**src/rtl/mem_bist_pkg.sv**
```systemverilog
// Shared types and constants for the memory BIST controller:
// march phase encoding, per-phase access control lookup and default seed.
package mem_bist_pkg;

  typedef enum logic [2:0] {
    IDLE = 3'd0,
    WR0  = 3'd1,
    RD0  = 3'd2,
    WR1  = 3'd3,
    RD1  = 3'd4,
    DONE = 3'd5
  } state_t;

  typedef struct packed {
    logic wr;   // 1 = write phase
    logic inv;  // 1 = inverted pattern
  } phase_ctl_t;

  localparam logic [7:0] DEFAULT_PATTERN = 8'hA5;

  function automatic phase_ctl_t phase_ctl(input state_t s);
    phase_ctl_t c;
    c = '0;
    case (s)
      WR0:     c = '{wr: 1'b1, inv: 1'b0};
      RD0:     c = '{wr: 1'b0, inv: 1'b0};
      WR1:     c = '{wr: 1'b1, inv: 1'b1};
      RD1:     c = '{wr: 1'b0, inv: 1'b1};
      default: c = '0;
    endcase
    return c;
  endfunction

  function automatic state_t next_phase(input state_t s);
    state_t n;
    case (s)
      WR0:     n = RD0;
      RD0:     n = WR1;
      WR1:     n = RD1;
      default: n = DONE;
    endcase
    return n;
  endfunction

endpackage

```
**src/rtl/mem_bist_err_log.sv**
```systemverilog
// Read-mismatch bookkeeping: saturating error counter, first failing
// address latch and the zero-error (pass) indication.
module mem_bist_err_log
  import mem_bist_pkg::*;
#(
  parameter int unsigned ADDR_WIDTH = 5
) (
  input  logic                  clk,
  input  logic                  res,
  input  logic                  clear,
  input  logic                  cmp_en,
  input  logic                  mismatch,
  input  logic [ADDR_WIDTH-1:0] addr,
  output logic [ADDR_WIDTH+1:0] err_count,
  output logic [ADDR_WIDTH-1:0] first_fail_addr,
  output logic                  pass
);

  // err_count can never return to zero inside a run, so it doubles as
  // the "no mismatch seen yet" flag for the first-fail latch.
  always_ff @(posedge clk or negedge res) begin
    if (!res) begin
      err_count       <= '0;
      first_fail_addr <= '0;
    end else if (clear) begin
      err_count       <= '0;
      first_fail_addr <= '0;
    end else if (cmp_en && mismatch) begin
      if (err_count != '1) err_count <= err_count + 1'b1;
      if (err_count == '0) first_fail_addr <= addr;
    end
  end

  assign pass = (err_count == '0);

endmodule

```
**src/rtl/mem_bist_ctrl.sv**
```systemverilog
// March BIST master (write P, read P, write ~P, read ~P) over a valid/ready
// memory port. Optional per-transaction timeout: define MEM_BIST_TIMEOUT_EN.
module mem_bist_ctrl
  import mem_bist_pkg::*;
#(
  parameter int unsigned      WIDTH      = 8,
  parameter int unsigned      DEPTH      = 32,
  parameter int unsigned      ADDR_WIDTH = $clog2(DEPTH),
  parameter logic [WIDTH-1:0] PATTERN    = DEFAULT_PATTERN
`ifdef MEM_BIST_TIMEOUT_EN
  , parameter int unsigned    TIMEOUT    = 16
`endif
) (
  input  logic                  clk,
  input  logic                  res,
  input  logic                  start,
  output logic                  busy,
  output logic                  done,
  output logic                  pass,
  output logic [ADDR_WIDTH+1:0] err_count,
  output logic [ADDR_WIDTH-1:0] first_fail_addr,
  output logic                  valid,
  output logic                  wr_rd,
  output logic [ADDR_WIDTH-1:0] addr,
  output logic [WIDTH-1:0]      wdata,
  input  logic [WIDTH-1:0]      rdata,
  input  logic                  ready
`ifdef MEM_BIST_TIMEOUT_EN
  , output logic                timeout
`endif
);

  state_t                  state, nxt_state;
  logic [ADDR_WIDTH-1:0]   nxt_addr;
  logic                    nxt_valid;
  logic                    xfer, idle_start, last_addr;
  logic                    to_hit, to_flag, err_pass;
  phase_ctl_t              cur_ctl, nxt_ctl;
  logic [WIDTH-1:0]        cur_data, nxt_data, expected;

  function automatic logic [WIDTH-1:0] seed_data(input logic [ADDR_WIDTH-1:0] a);
    logic [WIDTH+ADDR_WIDTH-1:0] ext;
    ext = {{WIDTH{1'b0}}, a};
    return PATTERN ^ ext[WIDTH-1:0];
  endfunction

  assign xfer       = valid && ready;
  assign idle_start = start && ((state == IDLE) || (state == DONE));
  assign last_addr  = (addr == ADDR_WIDTH'(DEPTH - 1));

`ifdef MEM_BIST_TIMEOUT_EN
  localparam int unsigned TW = $clog2(TIMEOUT + 1);
  logic [TW-1:0] to_cnt;

  assign to_hit  = valid && !ready && (to_cnt == TW'(TIMEOUT - 1));
  assign to_flag = timeout;

  always_ff @(posedge clk or negedge res) begin
    if (!res) begin
      to_cnt  <= '0;
      timeout <= 1'b0;
    end else begin
      if (idle_start || xfer)  to_cnt <= '0;
      else if (valid && !ready) to_cnt <= to_cnt + 1'b1;
      if (idle_start)   timeout <= 1'b0;
      else if (to_hit)  timeout <= 1'b1;
    end
  end
`else
  assign to_hit  = 1'b0;
  assign to_flag = 1'b0;
`endif

  // Next request is computed ahead so the port registers load it on the
  // completing edge; during a stall every next-value equals the current one.
  always_comb begin
    nxt_state = state;
    nxt_addr  = addr;
    nxt_valid = valid;
    case (state)
      IDLE, DONE: begin
        if (start) begin
          nxt_state = WR0;
          nxt_addr  = '0;
          nxt_valid = 1'b1;
        end
      end
      default: begin
        if (to_hit) begin
          nxt_state = DONE;
          nxt_valid = 1'b0;
        end else if (xfer) begin
          if (last_addr) begin
            nxt_addr  = '0;
            nxt_state = next_phase(state);
            nxt_valid = (state != RD1);
          end else begin
            nxt_addr = addr + 1'b1;
          end
        end
      end
    endcase
  end

  always_comb begin
    nxt_ctl  = phase_ctl(nxt_state);
    nxt_data = seed_data(nxt_addr);
    cur_ctl  = phase_ctl(state);
    cur_data = seed_data(addr);
    expected = cur_ctl.inv ? ~cur_data : cur_data;
  end

  always_ff @(posedge clk or negedge res) begin
    if (!res) begin
      state <= IDLE;
      valid <= 1'b0;
      wr_rd <= 1'b0;
      addr  <= '0;
      wdata <= '0;
      busy  <= 1'b0;
      done  <= 1'b0;
      pass  <= 1'b0;
    end else begin
      state <= nxt_state;
      valid <= nxt_valid;
      addr  <= nxt_addr;
      wr_rd <= nxt_ctl.wr;
      wdata <= nxt_ctl.wr ? (nxt_ctl.inv ? ~nxt_data : nxt_data) : '0;
      busy  <= (nxt_state != IDLE) && (nxt_state != DONE);
      // done/pass follow one cycle into DONE so the last compare is counted
      if (idle_start) begin
        done <= 1'b0;
        pass <= 1'b0;
      end else if (state == DONE) begin
        done <= 1'b1;
        pass <= err_pass && !to_flag;
      end
    end
  end

  mem_bist_err_log #(
    .ADDR_WIDTH (ADDR_WIDTH)
  ) u_err_log (
    .clk             (clk),
    .res             (res),
    .clear           (idle_start),
    .cmp_en          (xfer && !wr_rd),
    .mismatch        (rdata != expected),
    .addr            (addr),
    .err_count       (err_count),
    .first_fail_addr (first_fail_addr),
    .pass            (err_pass)
  );

endmodule

```
**config.mk**
```make
export PLATFORM = asap7
export DESIGN_NAME = mem_bist_ctrl
export DESIGN_NICKNAME = d
export VERILOG_FILES = /design/src/rtl/mem_bist_pkg.sv /design/src/rtl/mem_bist_err_log.sv /design/src/rtl/mem_bist_ctrl.sv
export SDC_FILE = /design/constraint.sdc
export NUM_CORES = 1
export LEC_CHECK = 0
export ABC_AREA = 1
export BUFFER_PORTS_ARGS = -buffer_cell BUFx2_ASAP7_75t_R
export CELL_PAD_IN_SITES_DETAIL_PLACEMENT = 1
export CELL_PAD_IN_SITES_GLOBAL_PLACEMENT = 1
export CORE_MARGIN = 1
export CORE_UTILIZATION = 41
export CORNER = WC
export CTS_BUF_LIST = BUFx4_ASAP7_75t_R BUFx8_ASAP7_75t_R
export CTS_CLUSTER_SIZE = 14
export DETAILED_ROUTE_END_ITERATION = 16
export PLACE_DENSITY = 0.8
export SYNTH_ARGS = -nofsm -noshare
export SYNTH_HDL_FRONTEND = slang
export SYNTH_SLANG_ARGS = --single-unit
```
**constraint.sdc**
```tcl
# times in ps, capacitances in fF
create_clock -name clk -period 500 [get_ports clk]
set_input_delay 0 -clock clk [delete_from_list [all_inputs] [get_ports clk]]
set_output_delay 0 -clock clk [all_outputs]
set_load 10 [all_outputs]
```
==> results of run 1 <==
==> per-layer routing <==
layer | GRT usage (%) | share of wire [%] | vias to the layer above
M1 | - | - | 917
M2 | 16.1 | 41 | 1232
M3 | 13.5 | 50 | 82
M4 | 2.04 | 5.6 | 31
M5 | 2.29 | 3.4 | 0
M6 | 0 | 0 | 0
M7 | 0 | 0 | -
==> kinds of logic (layout without fill, tap and decap cells) <==
logic type	after synthesis	after routing	share of synthesized area (%)
and+or+nand+nor	118	118	35.5
buffers and inverters	60	118	9.58
AOI/OAI and AO/OA	34	34	11.6
DFF	32	32	37.2
xor gates and xnor gates	12	12	5.91
other	1	32	0.134
==> final timing paths <==
path | start | end | cells past startpoint
worst max-delay path | state[0]$_DFF_PN0_ | wdata[2]$_DFF_PN0_ | 10
worst min-delay path | res | u_err_log.err_count[2]$_DFFE_PN0P_ | 3
worst max register to register | state[0]$_DFF_PN0_ | wdata[2]$_DFF_PN0_ | 10
worst min register to register | u_err_log.first_fail_addr[1]$_DFFE_PN0P_ | u_err_log.first_fail_addr[1]$_DFFE_PN0P_ | 1
max in group asynchronous | res | busy$_DFF_PN0_ | 3
min in group clk | start | pass$_DFFE_PN0P_ | 5
==> sequential cells by signal (all words and copies together), names as in the netlist <==
signal	count
wr_rd	1
u_err_log.err_count	7
addr	5
u_err_log.first_fail_addr	5
pass	1
valid	1
done	1
busy	1
state	3
wdata	7
==> stage by stage <==
step / power, mW / area, um^2 / cells / worst slack (ps)
2_1_floorplan: 0.266 / 33.9 / 288 / -2.49
3_3_place_gp: 0.297 / 38.8 / 394 / 11.7
3_5_place_dp: 0.298 / 38.8 / 394 / 5.46
4_1_cts: 0.340 / 39.9 / 406 / 2.42
5_1_grt: 0.353 / 40.4 / 410 / 0.564
6_report: 0.340 / 40.4 / 410 / 18.4
==> where the power goes <==
| part | internal (mW) | switching [mW] |
|---|---|---|
| Clock | 0.0201 | 0.0202 |
| Combinational | 0.0670 | 0.142 |
| Sequential | 0.0732 | 0.0164 |
| Total | 0.160 | 0.179 |
==> cell usage in the layout, fill, tap and decap left out, drive strengths merged <==
master	count
AND2	4
AND3	11
AND5	1
AO21	4
AO22	1
AO32	1
AOI21	9
BUF	64
DFFASRHQN	32
INV	54
NAND2	56
NAND3	9
NOR2	31
NOR3	2
OA21	6
OAI21	13
OR2	2
OR3	2
TIEHI	32
XNOR2	4
XOR2	8
==> worst reg2reg max path, stage by stage, from the launching register on <==
cell	delay, ps
DFFASRHQNx1	95
BUFx6f	44
INVx3	21
OA21x2	36
OAI21x1	38
NOR2x2	29
BUFx2	50
NOR2x1	31
AO21x1	50
XOR2x2	45
NOR2x1	15
==> synthesized netlist by cell type <==
cell type	n	area share [%]
NAND2x1	54	15
INVx1	47	6.3
DFFASRHQNx1	32	37
NOR2x1	28	7.5
OAI21x1	13	4.7
AND3x1	11	3.0
AOI21x1	9	3.2
NAND3x1	8	3.9
XOR2x2	8	3.9
OA21x2	6	1.9
AND2x2	4	1.1
AO21x1	4	1.1
BUFx3	4	1.1
INVx2	4	0.72
XNOR2x2	4	2.0
NOR2x2	3	1.3
BUFx2	2	0.45
NAND2x2	2	0.90
NOR3x1	2	0.98
OR2x2	2	0.54
OR3x1	2	0.54
AND5x1	1	0.36
AO22x1	1	0.40
AO32x1	1	0.36
BUFx4f	1	0.36
BUFx6f	1	0.45
INVx3	1	0.22
NAND3x2	1	0.90
TIEHIx1	1	0.13
==> timing repair <==
action / in CTS / in global routing
setup buffers: 0 / 4
hold buffers: 4 / 0
gates resized for setup: 0 / 2
endpoints found under the hold margin: 33 / 0
setup endpoints to repair: 0 / 13
==> final cells by class <==
type	instances	area, um^2	share of cell area, %
Multi-Input combinational cell	164	17.3	42.9
Sequential cell	32	12.1	30.0
Timing Repair Buffer	58	4.45	11.0
Inverter	52	2.39	5.92
Tap cell	64	1.87	4.62
Tie cell	32	1.40	3.47
Clock buffer	6	0.685	1.70
Clock inverter	2	0.117	0.289
==> results by group, run 1 <==
Outcome
  – Status: finished, final reports clean

CTS
  – Htree depth: 2
  – Clock latency on the worst-skew pair: 79 ps
  – Clock sinks: 32
  – TritonCTS clock tree: done
  – Clock transition at path regs: 32 ps
  – Clock Tree Buf Depth: 2
  – CTS Buf Count: 5
  – Root Driver: BUFx4

Floorplan
  – Area of the core: 76.5 um^2
  – Die width: 10.9 um
  – Starting Density: 42.6%
  – Io pins: 42
  – Die ar.: 119 um^2
  – Row count: 32
  – Die H: 10.9 um

Power
  – Peak supply drop: around 1.7 mV
  – PwrDens: 8410 nW/um^2
  – Static leakage: 429 nW

STA
  – Period utilization: between 90 and 100%
  – Final setup viols: 0
  – Fin crit period: 482 ps
  – Max-slew violations: 0
  – Slew headroom: 33.9%
  – Fmax: 2080 MHz
  – Hold Violations, Final: 0
  – Worst-Margin Slew: around 210 ps
  – Setup_tns: 0 ps
  – Clock skew: about 5.6 ps
  – RSZ-0062 raised after global routing: no
  – Final hold slack: 5.40 ps

Route
  – Post-route ant nets: 0
  – Final wirelength: 647 um
  – M3 routed WL: approximately 320 um
  – Initial DRC count: 56
  – DRT Pass-1 Iters: 4
  – Vias: between 2000 and 2500
  – Residual DRC count: 0
  – M2 wire length: about 270 um
  – Routed length per placed instance: 1.58 um
  – Via/cell ratio: ~5.5
  – WL M4: around 36 um

Worst setup path
  – CP arrival: 530 ps
  – Bufs and invs on worst path: 3
  – Most used cell along the critical path: NOR2x1
  – Crit Path Category: reg2reg
  – Cell family with most CP delay: compound AO/OA/AOI/OAI gates
  – Worst path max stage delay: approximately 95 ps
  – FF-to-FF setup slack: 18 ps
  – CP Launch Type: flop
  – Crit-path max FO: 8
  – Worst-path cell chain: BUFx6f -> INVx3 -> OA21x2 -> OAI21x1 -> NOR2x2 -> BUFx2 -> NOR2x1 -> AO21x1 -> XOR2x2 -> NOR2x1
  – Worst Setup End Kind: flop
  – Crit path required time: 549 ps
  – Crit-path slowest cell: DFFASRHQNx1

Synth
  – Sequential share of the synthesized area: 37.2%
  – Yosys reg bits: 32
  – Synth Instances: 257
  – Netlist cell types: 29
  – Yosys warning count: 1
  – Syn_area_per_cell: between 0.1 and 0.15 um^2
  – Mapped Area: 32.6 um^2

Placement
  – Input/output buffers: 41
  – HPWL Detailed: 518 um
  – Gpl congestion: 0.546

GRT
  – Largest net degree at the start of global routing: 33
  – Gr ovfl total: 0
  – Tot GR Track Use: under 10%
  – First-pass GRT wire length: 1070 um
  – Vias in the first global route: 2281

Finish
  – Final Net Count: 357
  – Share of cells above drive strength 1: 29.8%
  – Antenna fix cells: 0
  – Fillers: 572
  – Final core occ: 52.8%
  – Area delta synth->final: 23.9%

Run
  – Max-cap violations: 0

Min path
  – Hold Path Class: in2async
(Power assumes the default switching activity.)
==> inputs of run 2 (changes only) <==
--- a/config.mk
+++ b/config.mk
@@ -10,7 +10,7 @@
 export CELL_PAD_IN_SITES_DETAIL_PLACEMENT = 1
 export CELL_PAD_IN_SITES_GLOBAL_PLACEMENT = 1
 export CORE_MARGIN = 1
-export CORE_UTILIZATION = 41
+export CORE_UTILIZATION = 42
 export CORNER = WC
 export CTS_BUF_LIST = BUFx4_ASAP7_75t_R BUFx8_ASAP7_75t_R
 export CTS_CLUSTER_SIZE = 14
@@ -18,4 +18,6 @@
 export PLACE_DENSITY = 0.8
 export SYNTH_ARGS = -nofsm -noshare
 export SYNTH_HDL_FRONTEND = slang
+export SYNTH_HIERARCHICAL = 1
+export SYNTH_MINIMUM_KEEP_SIZE = 0
 export SYNTH_SLANG_ARGS = --single-unit
==> results by group, run 2 <==
STA
  – Final hold slack: 1.46 ps (-3.94 ps)
  – Final setup viols: 0 (unchanged)
  – Worst-Margin Slew: 219 ps (+7.16 ps)
  – Slew headroom: 31.6% (-2.2 points)
  – Period utilization: 95.1% (-1.3 points)
  – Clock skew: 5.67 ps (+0.118 ps)
  – Setup_tns: 0 ps (unchanged)
  – Fmax: 2100 MHz (+1.3%)
  – Max-slew violations: 0 (unchanged)
  – RSZ-0062 raised after global routing: no
  – Fin crit period: 475 ps (-6.27 ps)
  – Hold Violations, Final: 0 (unchanged)

Power
  – Total Power: 0.523 mW (+54%)
  – Combinational share of power: 69.3% (+7.6 points)
  – PwrDens: 12400 nW/um^2 (+47%)
  – Peak supply drop: 2.57 mV (+52%)
  – Switching share of power: 55.6% (+2.9 points)
  – Cell-internal power: 0.232 mW (+45%)
  – Static leakage: 405 nW (-5.5%)
  – Clock share of power: 8.8% (-3.1 points)
  – Sw Pwr: 0.291 mW (+63%)
  – Power share of the sequential group: 21.9% (-4.5 points)

Finish
  – Area delta synth->final: 19.7%
  – Top flop regs: u_err_log/err_count (7), wdata (7)
  – Antenna fix cells: 0 (unchanged)
  – Most common cell after layout, fill and taps aside: BUFx2
  – Final Net Count: 359 (+0.56%)
  – Share of cells above drive strength 1: 34.8% (+5.0 points)
  – Most frequent cells in the layout: BUFx2 (54), INVx1 (38), NAND2x1 (33)

GRT
  – First-pass GRT wire length: 1150 um (+7.6%)
  – Largest net degree at the start of global routing: 33 (unchanged)
  – Vias in the first global route: 2364 (+3.6%)
  – Tot GR Track Use: 7.25% (+0.30 points)
  – Gr ovfl total: 0 (unchanged)

Route
  – Routed length per placed instance: 1.66 um (+5.5%)
  – Post-route ant nets: 0 (unchanged)
  – Final wirelength: 689 um (+6.5%)
  – Vias: 2413 (+6.7%)
  – Residual DRC count: 0 (unchanged)
  – Initial DRC count: 29 (-48%)
  – Via/cell ratio: 5.83 (+5.6%)
  – DRT Pass-1 Iters: 3 (-1)
  – M3 routed WL: 360 um (+12%)
  – WL M4: 49 um (+36%)
  – M2 wire length: 263 um (-1.5%)

CTS
  – Root Driver: BUFx4
  – CTS Buf Count: 5 (unchanged)
  – TritonCTS clock tree: done
  – Clock Tree Buf Depth: 2 (unchanged)
  – Clock sinks: 32 (unchanged)
  – Clock latency on the worst-skew pair: 79 ps (about the same)
  – Htree depth: 2 (unchanged)
  – Clock transition at path regs: 32 ps (about the same)

Outcome
  – Status: finished, final reports clean

Floorplan
  – Die width: 11.2 um (+2.4%)
  – Row count: 33 (+3.1%)
  – Starting Density: 43.5% (+0.93 points)
  – Die ar.: 125 um^2 (+4.9%)
  – Die H: 11.2 um (+2.4%)
  – Area of the core: 81.3 um^2 (+6.3%)
  – Io pins: 42 (unchanged)

Synth
  – Yosys top cell by area: DFFASRHQNx1
  – Top post-synthesis cells by area: DFFASRHQNx1 (34%), NAND2x1 (8.2%), NOR2x1 (6.7%)
  – Yosys warning count: 33 (+32)
  – Synth Instances: 265 (+3.1%)
  – Syn_area_per_cell: 0.133 um^2 (+5.3%)
  – Top post-synthesis cells by count: INVx1 (38), NAND2x1 (33), DFFASRHQNx1 (32)
  – Mapped Area: 35.4 um^2 (+8.6%)
  – Top_reg_cell synth: DFFASRHQNx1
  – Area share of the largest cell type after synthesis: 34.3% (-2.9 points)
  – Sequential share of the synthesized area: 34.3% (-2.9 points)
  – Most common cell in the netlist: INVx1
  – Yosys reg bits: 32 (unchanged)
  – FFs w/ async S/R, synth: 100% (unchanged)
  – Netlist cell types: 28 (-3.4%)

Worst setup path
  – CP arrival: 524 ps (-7 ps)
  – CP Launch Type: flop
  – Crit path required time: 548 ps (about the same)
  – Crit-path max FO: 6 (-2)
  – Crit Path Category: reg2reg
  – Worst Setup End Kind: flop

Placement
  – HPWL Detailed: 565 um (+9.2%)
  – Gpl congestion: 0.543 (-0.51%)
  – Input/output buffers: 41 (unchanged)

Min path
  – Hold Path Class: in2async

Run
  – Max-cap violations: 0 (unchanged)
run 2: cell count changes after synthesis, sizes merged, moves of 2 or more:
cell,delta
OAI21,+3
AOI21,+11
NAND2,-15
AND2,+8
AND3,-8
OR4,+2
NOR2,+4
NAND3,+4
AND4,+3
BUF,+2
OR2,-2
AOI211,+3
run 2: cell type report:
| type | instances | area, um^2 |
|---|---|---|
| Clock buffer | 7 | 0.860 |
| Clock inverter | 1 | 0.0729 |
| Fill cell | 607 | 39.0 |
| Inverter | 51 | 2.52 |
| Multi-Input combinational cell | 170 | 19.3 |
| Sequential cell | 32 | 12.1 |
| Tap cell | 66 | 1.92 |
| Tie cell | 32 | 1.40 |
| Timing Repair Buffer | 55 | 4.08 |
run 2: worst paths after layout:
check                                                   startpoint  slack (ps)  cells after the start                                  endpoint
max in group asynchronous                                      res         444                      3  u_err_log/first_fail_addr[1]$_DFFE_PN0P_
worst max-delay path                            state[2]$_DFF_PN0_          25                     10  u_err_log/first_fail_addr[2]$_DFFE_PN0P_
worst min register to register  u_err_log/err_count[6]$_DFFE_PN0P_          98                      1        u_err_log/err_count[6]$_DFFE_PN0P_
worst max register to register                  state[2]$_DFF_PN0_          25                     10  u_err_log/first_fail_addr[2]$_DFFE_PN0P_
min in group clk                                             start           9                      5                         addr[0]$_DFF_PN0_
worst min-delay path                                           res           1                      3                         addr[4]$_DFF_PN0_
run 2: power groups by stage:
stage                     Clock, mW  Sequential (mW)  Combinational, mW
final                        0.0458            0.115              0.363
after global routing         0.0482            0.117              0.379
after CTS                    0.0466            0.115              0.366
after detailed placement          0            0.116              0.364
after global placement            0            0.116              0.361
after floorplan                   0            0.111              0.323
run 2: metrics by stage:
step                worst slack (ps)  area (um^2)  util, %  instances
floorplan                       19.8         36.7        -        295
global placement                29.8         41.1     50.5        402
detailed placement              16.3         41.1     50.5        402
CTS                             12.8         42.3     52.0        414
global route                    5.94         42.3     52.1        414
finish                          24.7         42.3     52.1        414
run 2: what timing repair did:
action,CTS,global route
endpoints found under the hold margin,35,0
setup buffers,0,0
endpoints found under the setup margin,0,4
hold buffers,4,0
resized for setup,0,1
run 2: cells by family (layout without fill, tap and decap cells):
kind of cell    after synthesis  after routing  share of synthesized area (%)
flops                        32             32                           34.3
compound gates               49             49                           16.0
simple gates                111            111                           34.1
other cells                   2             32                          0.247
buf+inv                      61            114                           10.8
xor+xnor                     10             10                           4.53
run 2: worst max-delay path: stages, from the launching register on:
cell         delay, ps
DFFASRHQNx1        107
INVx3               33
AND3x1              51
AO21x1              38
NOR3x1              26
NOR2x1              21
AND2x4              43
INVx2               30
OAI21x1             46
NAND2x1             24
NAND2x1             23
run 2: routing by layer:
metal / share of wire, % / track usage [%]
M7: 0 / 0
M2: 38 / 15.6
M3: 52 / 15.5
M4: 7.1 / 2.31
M6: 0 / 0
M5: 2.3 / 1.72
==> inputs of run 3 (changes only) <==
--- a/config.mk
+++ b/config.mk
@@ -16,6 +16,7 @@
 export CTS_CLUSTER_SIZE = 14
 export DETAILED_ROUTE_END_ITERATION = 16
 export PLACE_DENSITY = 0.8
+export REMOVE_ABC_BUFFERS = 1
 export SYNTH_ARGS = -nofsm -noshare
 export SYNTH_HDL_FRONTEND = slang
 export SYNTH_HIERARCHICAL = 1
==> results by group, run 3 (synthesis gave the netlist of run 2 again) <==
Placement
  – Gpl congestion: 0.552 (+1.6%)
  – HPWL Detailed: 569 um (+0.67%)
  – Input/output buffers: 41 (unchanged)
  – DP Area: 41.0 um^2 (-0.18%)

Finish
  – Share of cells above drive strength 1: 34.6% (-0.19 points)
  – Most frequent cells in the layout: BUFx2 (55), INVx1 (38), NAND2x1 (33)
  – Final Net Count: 359 (unchanged)
  – Fillers: 599 (-1.3%)
  – Non-Filler Cell Area, Final: 42.2 um^2 (-0.38%)
  – Area delta synth->final: 19.2%
  – Most common cell after layout, fill and taps aside: BUFx2
  – Top flop regs: u_err_log/err_count (7), wdata (7)
  – Antenna fix cells: 0 (unchanged)

Worst setup path
  – Launching point of the worst reg2reg path: state[0]$_DFF_PN0_
  – Worst Setup End Kind: flop
  – CP Launch Type: flop
  – Crit-path max FO: 6 (unchanged)
  – Crit path required time: 548 ps (about the same)
  – Worst R2R Path Depth: 9 (-1)
  – Crit Path Category: reg2reg
  – CP arrival: 521 ps (-2 ps)
  – R2r endpoint: u_err_log/first_fail_addr[3]$_DFFE_PN0P_
  – FF-to-FF setup slack: 26 ps (+2 ps)

Power
  – Peak supply drop: 2.87 mV (+11%)
  – Static leakage: 402 nW (-0.82%)
  – Sw Pwr: 0.291 mW (-0.11%)
  – Power share of the sequential group: 22.1% (+0.2 points)
  – Cell-internal power: 0.230 mW (-0.77%)
  – Combinational share of power: 69.5% (+0.2 points)
  – PwrDens: 12400 nW/um^2 (about the same)
  – Clock share of power: 8.5% (-0.3 points)
  – Switching share of power: 55.8% (+0.16 points)

STA
  – Fmax: 2110 MHz (+0.33%)
  – Fin crit period: 474 ps (-1.56 ps)
  – Hold Violations, Final: 0 (unchanged)
  – RSZ-0062 raised after global routing: no
  – Clock skew: 6.36 ps (+0.691 ps)
  – Period utilization: 94.7% (-0.31 points)
  – Final setup viols: 0 (unchanged)
  – Worst-Margin Slew: 219 ps (-0.148 ps)
  – Setup_tns: 0 ps (unchanged)
  – Slew headroom: 31.7% (+0.046 points)
  – Final hold slack: 6.43 ps (+4.97 ps)
  – Max-slew violations: 0 (unchanged)

CTS
  – Htree depth: 2 (unchanged)
  – Clock latency on the worst-skew pair: 79 ps (about the same)
  – Root Driver: BUFx4
  – TritonCTS clock tree: done
  – CTS Buf Count: 5 (unchanged)
  – Clock Tree Buf Depth: 2 (unchanged)
  – Clock sinks: 32 (unchanged)
  – Setup bufs post-CTS: 0 (unchanged)
  – Clock transition at path regs: 31 ps (about the same)

GRT
  – Tot GR Track Use: 7.32% (+0.078 points)
  – Gr ovfl total: 0 (unchanged)
  – Vias in the first global route: 2423 (+2.5%)
  – First-pass GRT wire length: 1150 um (about the same)
  – Largest net degree at the start of global routing: 33 (unchanged)

Min path
  – Hold Path Class: in2async

Route
  – Vias: 2390 (-0.95%)
  – Initial DRC count: 47 (+62%)
  – M2 wire length: 260 um (-1.1%)
  – M3 routed WL: 361 um (+0.28%)
  – DRT Pass-1 Iters: 2 (-1)
  – Routed length per placed instance: 1.69 um (+1.3%)
  – Via/cell ratio: 5.79 (-0.71%)
  – WL M4: 56 um (+14%)
  – Post-route ant nets: 0 (unchanged)
  – Residual DRC count: 0 (unchanged)
  – Final wirelength: 696 um (+1.0%)

Outcome
  – Status: finished, final reports clean

Floorplan
  – Io pins: 42 (unchanged)
  – Starting Density: 43.5% (unchanged)
  – Row count: 33 (unchanged)
  – Die width: 11.2 um (unchanged)
  – Die ar.: 125 um^2 (unchanged)
  – Die H: 11.2 um (unchanged)
  – Area of the core: 81.3 um^2 (unchanged)

Run
  – Max-cap violations: 0 (unchanged)
## run 3: cell types whose count changed in the layout (fill, tap and decap cells not counted), sizes merged
cell and change:
INV -1
## run 3: power groups by stage
stage / Sequential (mW) / Combinational, mW / Clock (mW)
floorplan: 0.119 / 0.297 / 0
CTS: 0.115 / 0.365 / 0.0451
detailed placement: 0.116 / 0.364 / 0
global route: 0.117 / 0.379 / 0.0469
finish: 0.115 / 0.362 / 0.0442
global placement: 0.116 / 0.360 / 0
## run 3: how the worst max path moves through the flow
stage	start	to	slack, ps	cells after the start
3_3_place_gp	addr[1]$_DFF_PN0_	u_err_log/first_fail_addr[0]$_DFFE_PN0P_	39	8
6_report	state[0]$_DFF_PN0_	u_err_log/first_fail_addr[3]$_DFFE_PN0P_	26	9
5_1_grt	state[2]$_DFF_PN0_	u_err_log/first_fail_addr[3]$_DFFE_PN0P_	10	10
2_1_floorplan	state[0]$_DFF_PN0_	u_err_log/first_fail_addr[2]$_DFFE_PN0P_	-38	8
3_5_place_dp	state[0]$_DFF_PN0_	wdata[2]$_DFF_PN0_	30	8
4_1_cts	state[0]$_DFF_PN0_	u_err_log/first_fail_addr[4]$_DFFE_PN0P_	27	9
## run 3: metrics by stage
stage	setup WS (ps)	instances	util (%)	power, mW
final	26.3	413	51.9	0.521
after global routing	9.64	413	51.9	0.542
after floorplan	-37.6	285	-	0.416
after detailed placement	29.5	402	50.4	0.480
after CTS	27.3	413	51.9	0.525
after global placement	39.1	402	50.4	0.476
## run 3: area by class of cell
| type | instances | area, um^2 | area share [%] |
|---|---|---|---|
| Timing Repair Buffer | 55 | 4.01 | 9.51 |
| Tap cell | 66 | 1.92 | 4.56 |
| Sequential cell | 32 | 12.1 | 28.8 |
| Tie cell | 32 | 1.40 | 3.32 |
| Inverter | 51 | 2.51 | 5.95 |
| Clock buffer | 7 | 0.860 | 2.04 |
| Multi-Input combinational cell | 170 | 19.3 | 45.9 |
## run 3: what timing repair did
action	CTS	global route
resized for setup	0	0
hold buffers	4	0
endpoints found under the hold margin	36	0
## run 3: routing by layer
layer	vias to the layer above	part of all wire [%]	track usage, %
M3	100	52	16.1
M2	1327	37	15.1
M4	23	8.0	2.53
M1	940	-	-
M5	0	2.6	1.72
M6	0	0	0
M7	-	0	0
## run 3: critical path: stages, from the launching register on
cell         delay, ps
DFFASRHQNx1        136
AND3x1              50
AO21x1              43
AND4x1              31
NOR2x1              17
AND2x4              42
INVx2               30
OAI21x1             46
NAND2x1             24
NAND2x1             22
